[config.mk]
export PLATFORM = ihp-sg13g2
export DESIGN_NAME = fifo_wr_arbiter
export DESIGN_NICKNAME = d
export VERILOG_FILES = /design/src/rtl/fifo_wr_arbiter.sv
export SDC_FILE = /design/constraint.sdc
export NUM_CORES = 1
export LEC_CHECK = 0
export BUFFER_PORTS_ARGS = -buffer_cell sg13g2_buf_1
export CAP_MARGIN = 0
export CORE_UTILIZATION = 27
export CTS_CLUSTER_DIAMETER = 100
export DETAILED_ROUTE_END_ITERATION = 8
export GPL_TIMING_DRIVEN = 0
export PLACE_DENSITY_LB_ADDON = 0.08
export SYNTH_ARGS = -nofsm -noshare
export SYNTH_HDL_FRONTEND = slang
export SYNTH_SLANG_ARGS = --single-unit
[constraint.sdc]
create_clock -name clk -period 2.3 [get_ports clk]
set_input_delay 0.575 -clock clk [delete_from_list [all_inputs] [get_ports clk]]
set_output_delay 0.575 -clock clk [all_outputs]
set_load 0.03 [all_outputs]
[src/rtl/fifo_wr_arbiter.sv]
// Round-robin, burst-holding arbiter sharing one FIFO write port among
// N_REQ producers through a one-entry registered output stage.
module fifo_wr_arbiter #(
    parameter int N_REQ      = 4,
    parameter int DATA_WIDTH = 8,
    parameter int BURST_LEN  = 4,
    localparam int IDW = (N_REQ > 1) ? $clog2(N_REQ) : 1,
    localparam int CW  = $clog2(BURST_LEN + 1)
) (
    input  logic                        clk,
    input  logic                        reset,
    input  logic [N_REQ-1:0]            req_valid,
    input  logic [N_REQ*DATA_WIDTH-1:0] req_data,
    output logic [N_REQ-1:0]            req_ready,
    output logic                        wr_en,
    output logic [DATA_WIDTH-1:0]       wr_data,
    input  logic                        wr_ready,
    output logic [IDW-1:0]              grant_id,
    output logic                        busy
);

    typedef enum logic {IDLE, GRANT} state_e;

    state_e                state_q, state_d;
    logic [IDW-1:0]        rr_ptr_q, rr_ptr_d;
    logic [IDW-1:0]        grant_q, grant_d;
    logic [CW-1:0]         beat_cnt_q, beat_cnt_d;
    logic                  out_valid_q, out_valid_d;
    logic [DATA_WIDTH-1:0] wr_data_q, wr_data_d;

    logic                  space;
    logic                  in_grant;
    logic                  g_valid;
    logic                  xfer;
    logic                  last_beat;
    logic [IDW-1:0]        pick;
    logic [IDW-1:0]        rr_next;
    logic [DATA_WIDTH-1:0] sel_data;
    int                    idx;

    // Scan downward so the closest index to rr_ptr is assigned last and wins.
    always_comb begin
        pick = rr_ptr_q;
        idx  = 0;
        for (int k = N_REQ - 1; k >= 0; k--) begin
            idx = int'(rr_ptr_q) + k;
            if (idx >= N_REQ) idx = idx - N_REQ;
            if (req_valid[idx]) pick = IDW'(idx);
        end
    end

    always_comb begin
        space     = !out_valid_q || wr_ready;
        in_grant  = (state_q == GRANT);
        g_valid   = req_valid[grant_q];
        xfer      = in_grant && g_valid && space;
        last_beat = (beat_cnt_q == CW'(BURST_LEN - 1));
        sel_data  = req_data[int'(grant_q)*DATA_WIDTH +: DATA_WIDTH];
        rr_next   = (grant_q == IDW'(N_REQ - 1)) ? '0 : grant_q + 1'b1;

        req_ready = '0;
        if (in_grant) req_ready[grant_q] = space;

        state_d    = state_q;
        rr_ptr_d   = rr_ptr_q;
        grant_d    = grant_q;
        beat_cnt_d = beat_cnt_q;

        unique case (state_q)
            IDLE: begin
                if (|req_valid) begin
                    state_d    = GRANT;
                    grant_d    = pick;
                    beat_cnt_d = '0;
                end
            end
            GRANT: begin
                if (!g_valid || (xfer && last_beat)) begin
                    state_d    = IDLE;
                    rr_ptr_d   = rr_next;
                    beat_cnt_d = '0;
                end else if (xfer) begin
                    beat_cnt_d = beat_cnt_q + 1'b1;
                end
            end
            default: state_d = IDLE;
        endcase

        out_valid_d = out_valid_q;
        wr_data_d   = wr_data_q;
        if (xfer) begin
            out_valid_d = 1'b1;
            wr_data_d   = sel_data;
        end else if (wr_ready) begin
            out_valid_d = 1'b0;
        end
    end

    always_ff @(posedge clk or negedge reset) begin
        if (!reset) begin
            state_q     <= IDLE;
            rr_ptr_q    <= '0;
            grant_q     <= '0;
            beat_cnt_q  <= '0;
            out_valid_q <= 1'b0;
            wr_data_q   <= '0;
        end else begin
            state_q     <= state_d;
            rr_ptr_q    <= rr_ptr_d;
            grant_q     <= grant_d;
            beat_cnt_q  <= beat_cnt_d;
            out_valid_q <= out_valid_d;
            wr_data_q   <= wr_data_d;
        end
    end

    assign wr_en    = out_valid_q;
    assign wr_data  = wr_data_q;
    assign grant_id = grant_q;
    assign busy     = in_grant || out_valid_q;

endmodule

==> results_dict.tcl, run 1 <==
set metrics [dict create \
    outcome "completed" \
    warnings_from_yosys 1 \
    type_of_the_worst_setup_path "reg -> out" \
    holdCritStartpoint "beat_cnt_q[2]" \
    wl_metal2_um 2710 \
    rsz0062_at_grt "no" \
    power_report.internal_total_mw 1.06 \
    dpl.hpwl_um 4050 \
    crit_path_max_incr_delay_ns 0.25 \
    whs_endpoint "beat_cnt_q[2]" \
    period_share_pct 80.2 \
    finalClockSkew_ns 0.00674 \
    via_count_of_the_first_global_routing_pass 1043 \
    initial_utilization_pct 27.8 \
    synth.yosys.seq_area_share_pct 42.5 \
    ys_dominant_reg_cell "sg13g2_dfrbpq_1" \
    crit_path_start_kind "flip-flop" \
    final_hold_viol_count 0 \
    clkSinkCount 17 \
    insertion_delay_ns 0.19 \
    power.share.clock_pct 10.0 \
    via_per_inst 5.66 \
    cts_buffers 5 \
    timing.critical_path.cells "buf_8 > buf_2 > buf_1 > inv_1 > nor3_1 > buf_1" \
    mostFrequentLayoutCell "sg13g2_buf_1" \
    critical_r2r_launch "grant_id[0]" \
    rrSetupSlack_ns 1.09 \
    fmax_ghz 0.542 \
    timing.max_cap.violations 0 \
    metal3WireLength_um 2120 \
    numPortBuffers 54 \
    final_cell_area_um2 2480 \
    power_switching_share_pct 33.5 \
    worst_hold_margin_ns 0.291 \
    drt-wirelength-per-cell_um 29.1 \
    vias 945 \
    finalSetupTns_ns 0 \
    pin_count_of_the_biggest_net_entering_global_routing 9 \
    dieWidth_um 120 \
    drt_iter0_markers 71 \
    ctsResizeCount 0 \
    timing_worst_slew_pin_value_ns 0.266 \
    global_route_wire_length_before_repair_um 7110 \
    antenna_left 0 \
    fp.coreArea_um2 7070 \
    syn_inst 100 \
    clk_pin_slew_ns 0.04 \
    postRouteWirelength_um 4850 \
    antenna_cells 0 \
    p_seq_share_pct 40.6 \
    netlist_top_cells_area "sg13g2_dfrbpq_1, sg13g2_mux4_1, sg13g2_mux2_1" \
    timing.critical_path.arrival_ns 1.27 \
    r2r_end "wr_data[2]" \
    drive_gt1_share_pct 7.78 \
    tritoncts_clock_tree "done" \
    cellLeakagePower_nw 296 \
    worst_path_max_delay_cell "sg13g2_buf_1" \
    hold_path.class "reg -> reg" \
    comb_power_share_pct 49.4 \
    synthDominantAreaCellType "sg13g2_dfrbpq_1" \
    switchingPower_mw 0.531 \
    num_rows 22 \
    crit_path_end_kind "primary output" \
    grt_antenna_before_repair 0 \
    drtPass1Iterations 4 \
    cts_htree_levels 2 \
    cts.path.max_buffers 2 \
    die_h_um 120 \
    drv_fanout 0 \
    routabilityCongestion 0.488 \
    area.growth.synth_to_final_pct 26.4 \
    worst_relative_slew_slack_pct 89.4 \
    route.metal4.wl_um 19 \
    crit_path_frequent_cell "sg13g2_buf_1" \
    synth_largest_type_area_fraction_pct 42.5 \
    timing.final.crit_period_ns 1.84 \
    cts_setup_buffers 0 \
    critPathMaxFanout 8 \
    worst_ir_drop_vdd_uv 1390 \
    postSynthRegisterBits 17 \
    synth_area_um2 1960 \
    ctsHoldBuffers 0 \
    boundaryPins 55 \
    syn-mean-instance-area_um2 19.6 \
    num-fill-cells 478 \
    hold_path_depth 2 \
    final_setup_violation_count 0 \
    max_transition_viols_final 0 \
    total_power_mw 1.59 \
    final_cell_mix "sg13g2_buf_1, sg13g2_dfrbpq_1, sg13g2_mux2_1" \
    grt_use_total_pct 4.64 \
    power_density_nw_per_um2 641 \
    num_tap_cells 0 \
    dp_area_um2 2390 \
    r2r_cells 4 \
    netlist-cell-type-count 28 \
    number_of_drc_violations_after_detailed_routing 0 \
    layout.nets 205 \
    syn_nets 139 \
    die-area_um2 14500 \
    clock-root-buffer "sg13g2_buf_4" \
    timing.critical_path.required_ns 1.73 \
    global_route.overflow_total 0 \
]
==> kinds of logic (layout without fill, tap and decap cells) <==
family,after synthesis,after routing,synth area share [%]
buf+inv,13,80,5.18
xor+xnor,1,1,0.740
flops,17,17,42.5
mux,22,22,28.6
simple gates,31,31,15.1
compound gates,16,16,7.95
==> registers in the layout, indices dropped and copies added (netlist names) <==
signal	cells
beat_cnt_q	3
grant_id	2
in_grant	1
rr_ptr_q	2
wr_data	8
wr_en	1
==> Yosys cell counts (all sizes together) (2+ instances only) <==
cell / n
a22oi: 4
nand2: 9
nor2b: 2
nor3: 5
nand2b: 2
inv: 8
nor2: 3
nand3: 2
or2: 2
o21ai: 8
mux4: 8
buf: 5
mux2: 14
dfrbpq: 17
a21oi: 3
==> stage by stage <==
| stage | utilization, % | setup WS [ns] | std cells |
|---|---|---|---|
| floorplan | - | 0.581 | 100 |
| global placement | 33.3 | 0.485 | 154 |
| detailed placement | 33.8 | 0.473 | 159 |
| CTS | 35.1 | 0.390 | 167 |
| global route | 35.1 | 0.274 | 167 |
| finish | 35.1 | 0.456 | 167 |
==> metal layers <==
layer   part of all wire [%]  track usage (%)
Metal5                     0                0
Metal4                  0.39                0
Metal3                    44             7.37
Metal2                    56             11.7
==> how the worst max path moves through the flow <==
stage	from	to	depth (start not counted)
6_report	grant_id[1]	req_ready[3]	6
5_1_grt	grant_id[1]	req_ready[2]	6
4_1_cts	grant_id[1]	req_ready[2]	6
3_5_place_dp	wr_ready	req_ready[1]	5
3_3_place_gp	wr_ready	req_ready[0]	5
2_1_floorplan	wr_ready	req_ready[0]	3
==> critical path, delay by kind of cell, from the launching register on <==
| family | cells | cell delay, ns |
|---|---|---|
| and+or+nand+nor | 1 | 0.13 |
| DFF | 1 | 0.20 |
| buffers and inverters | 5 | 0.75 |
==> area by class of cell <==
| cell class | count | area [µm²] | share of cell area (%) |
|---|---|---|---|
| buffer | 5 | 58.1 | 2.34 |
| clock buffer | 5 | 72.6 | 2.93 |
| clock inverter | 3 | 16.3 | 0.659 |
| inverter | 8 | 43.5 | 1.76 |
| multi-input combinational | 70 | 1030 | 41.4 |
| sequential | 17 | 833 | 33.6 |
| timing repair buffer | 59 | 428 | 17.3 |
==> power by group through the flow <==
stage / Sequential (mW) / Combinational [mW] / Clock (mW)
after floorplan: 0.730 / 0.518 / 0
after global placement: 0.649 / 0.779 / 0
after detailed placement: 0.652 / 0.798 / 0
after CTS: 0.647 / 0.802 / 0.163
after global routing: 0.660 / 0.857 / 0.174
final: 0.644 / 0.785 / 0.159
Note: power is estimated with default switching activity, not from simulation.
==> run 2: changes to the inputs <==
==> constraint.sdc (replaced) <==
create_clock -name clk -period 1.65 [get_ports clk]
set_input_delay 0.4125 -clock clk [delete_from_list [all_inputs] [get_ports clk]]
set_output_delay 0.4125 -clock clk [all_outputs]
set_load 0.03 [all_outputs]
==> run 2 against run 1 <==
Effect of this change: hold slack is essentially flat; register-to-register slack worse by 0.57 ns; wire length up 0.14%; combinational power is 41% higher; count of clock-buffer cells in the layout stayed put; global-route usage is the same; via count grew 0.11%; largest cell class unchanged.
==> results_dict.tcl, run 2 (same netlist as run 1, synthesis figures left out) <==
set metrics [dict create \
    boundaryPins 55 \
    cts_setup_buffers 0 \
    layout.nets 205 \
    die-area_um2 14500 \
    dpl.hpwl_um 4050 \
    cts_htree_levels 2 \
    worst_slack_ns 0.131 \
    wl_metal2_um 2710 \
    final_cell_mix "sg13g2_buf_1, sg13g2_dfrbpq_1, sg13g2_mux2_1" \
    num_tap_cells 0 \
    global_route_wire_length_before_repair_um 7110 \
    postRouteWirelength_um 4860 \
    grt_antenna_before_repair 0 \
    dp_area_um2 2390 \
    finalSetupTns_ns 0 \
    whs_endpoint "beat_cnt_q[2]" \
    grt_most_used_layer "Metal2" \
    crit_path_start_kind "flip-flop" \
    via_count_of_the_first_global_routing_pass 1043 \
    final_cell_area_um2 2490 \
    cts_buffers 5 \
    hold_path_depth 2 \
    num_rows 22 \
    fp.coreArea_um2 7070 \
    largest_reg_flops 8 \
    critPathMaxFanout 8 \
    global_route.overflow_total 0 \
    vias 946 \
    final_setup_violation_count 0 \
    worst_path_max_delay_cell "sg13g2_dfrbpq_1" \
    cts.path.max_buffers 2 \
    timing_worst_slew_pin_value_ns 0.230 \
    timing.max_cap.violations 0 \
    rsz0062_at_grt "no" \
    total_power_mw 2.23 \
    grtUsagemetal2_pct 11.7 \
    antenna_left 0 \
    insertion_delay_ns 0.19 \
    clock-root-buffer "sg13g2_buf_4" \
    mostFrequentLayoutCell "sg13g2_buf_1" \
    initial_utilization_pct 27.8 \
    rrSetupSlack_ns 0.52 \
    dp.cells 159 \
    cellLeakagePower_nw 295 \
    route.metal4.wl_um 16 \
    pin_count_of_the_biggest_net_entering_global_routing 9 \
    outcome "completed" \
    timing.critical_path.required_ns 1.24 \
    fmax_ghz 0.658 \
    num-fill-cells 477 \
    worst_relative_slew_slack_pct 90.8 \
    crit_path_max_incr_delay_ns 0.20 \
    drive_gt1_share_pct 10.2 \
    groute.layer.metal4.usage_pct 0 \
    number_of_drc_violations_after_detailed_routing 0 \
    timing.critical_path.cells "buf_8 > buf_2 > buf_4 > inv_1 > nor3_1 > buf_1" \
    r2r_cells 7 \
    ctsHoldBuffers 0 \
    r2r_end "rr_ptr_q[0]" \
    metal3WireLength_um 2120 \
    max_transition_viols_final 0 \
    finalClockSkew_ns 0.00674 \
    via_per_inst 5.66 \
    final_hold_viol_count 0 \
    clk_pin_slew_ns 0.04 \
    holdCritStartpoint "beat_cnt_q[2]" \
    antenna_cells 0 \
    dieWidth_um 120 \
    clkSinkCount 17 \
    period_share_pct 92.1 \
    numPortBuffers 54 \
    grt.metal3_usage_pct 7.37 \
    type_of_the_worst_setup_path "reg -> out" \
    worst_ir_drop_vdd_uv 1680 \
    timing.critical_path.arrival_ns 1.11 \
    drv_fanout 0 \
    critical_r2r_launch "in_grant" \
    timing.final.crit_period_ns 1.52 \
    drt_iter0_markers 67 \
    grt_use_total_pct 4.64 \
    crit_path_end_kind "primary output" \
    area.growth.synth_to_final_pct 27.1 \
    power_density_nw_per_um2 894 \
    tritoncts_clock_tree "done" \
    post_layout_nonfiller_instances 167 \
    drtPass1Iterations 4 \
    hold_path.class "reg -> reg" \
    drt-wirelength-per-cell_um 29.1 \
    die_h_um 120 \
    routabilityCongestion 0.488 \
    dpl_worst_slack_ns 0.108 \
]
run 2: timing repair:
action,CTS,global route
gates resized for setup,1,4
endpoints found under the setup margin,2,4
pin swaps,0,0
run 2: how the worst max path moves through the flow:
stage           startpoint      endpoint  slack (ns)
2_1_floorplan     wr_ready  req_ready[0]        0.26
3_3_place_gp      wr_ready  req_ready[0]        0.16
3_5_place_dp   grant_id[1]  req_ready[2]        0.11
4_1_cts        grant_id[1]  req_ready[2]        0.03
5_1_grt        grant_id[1]  req_ready[2]        0.01
6_report       grant_id[1]  req_ready[3]        0.13
run 2: routing by layer:
metal	share of wire, %	vias up
Metal5	0.14	-
Metal4	0.33	2
Metal3	44	8
Metal2	56	415
Metal1	-	521
run 2: through the flow:
| stage | hold slack [ns] | utilization, % |
|---|---|---|
| after floorplan | 0.256 | - |
| after global placement | 0.278 | 33.3 |
| after detailed placement | 0.282 | 33.8 |
| after CTS | 0.294 | 35.1 |
| after global routing | 0.324 | 35.3 |
| final | 0.290 | 35.3 |
run 2: report_power, final:
part,internal (mW),switching [mW],total (mW)
logic,0.546,0.564,1.11
registers,0.821,0.0766,0.898
clock network,0.117,0.105,0.222
total,1.48,0.745,2.23
run 2: final cells by class:
class                   instances  area, µm²  share of cell area (%)
multi-input cells              70       1030                    41.3
flip-flops and latches         17        833                    33.4
repair buffers                 59        439                    17.6
clock buffers                   5       72.6                    2.91
plain buffers                   5       58.1                    2.33
inverters                       8       43.5                    1.75
clock inverters                 3       16.3                   0.655
run 2: worst max-delay path: cells and delay by family, from the launching register on:
family,cells,cell delay [ns]
buffers and inverters,5,0.60
DFF,1,0.20
and+or+nand+nor,1,0.12
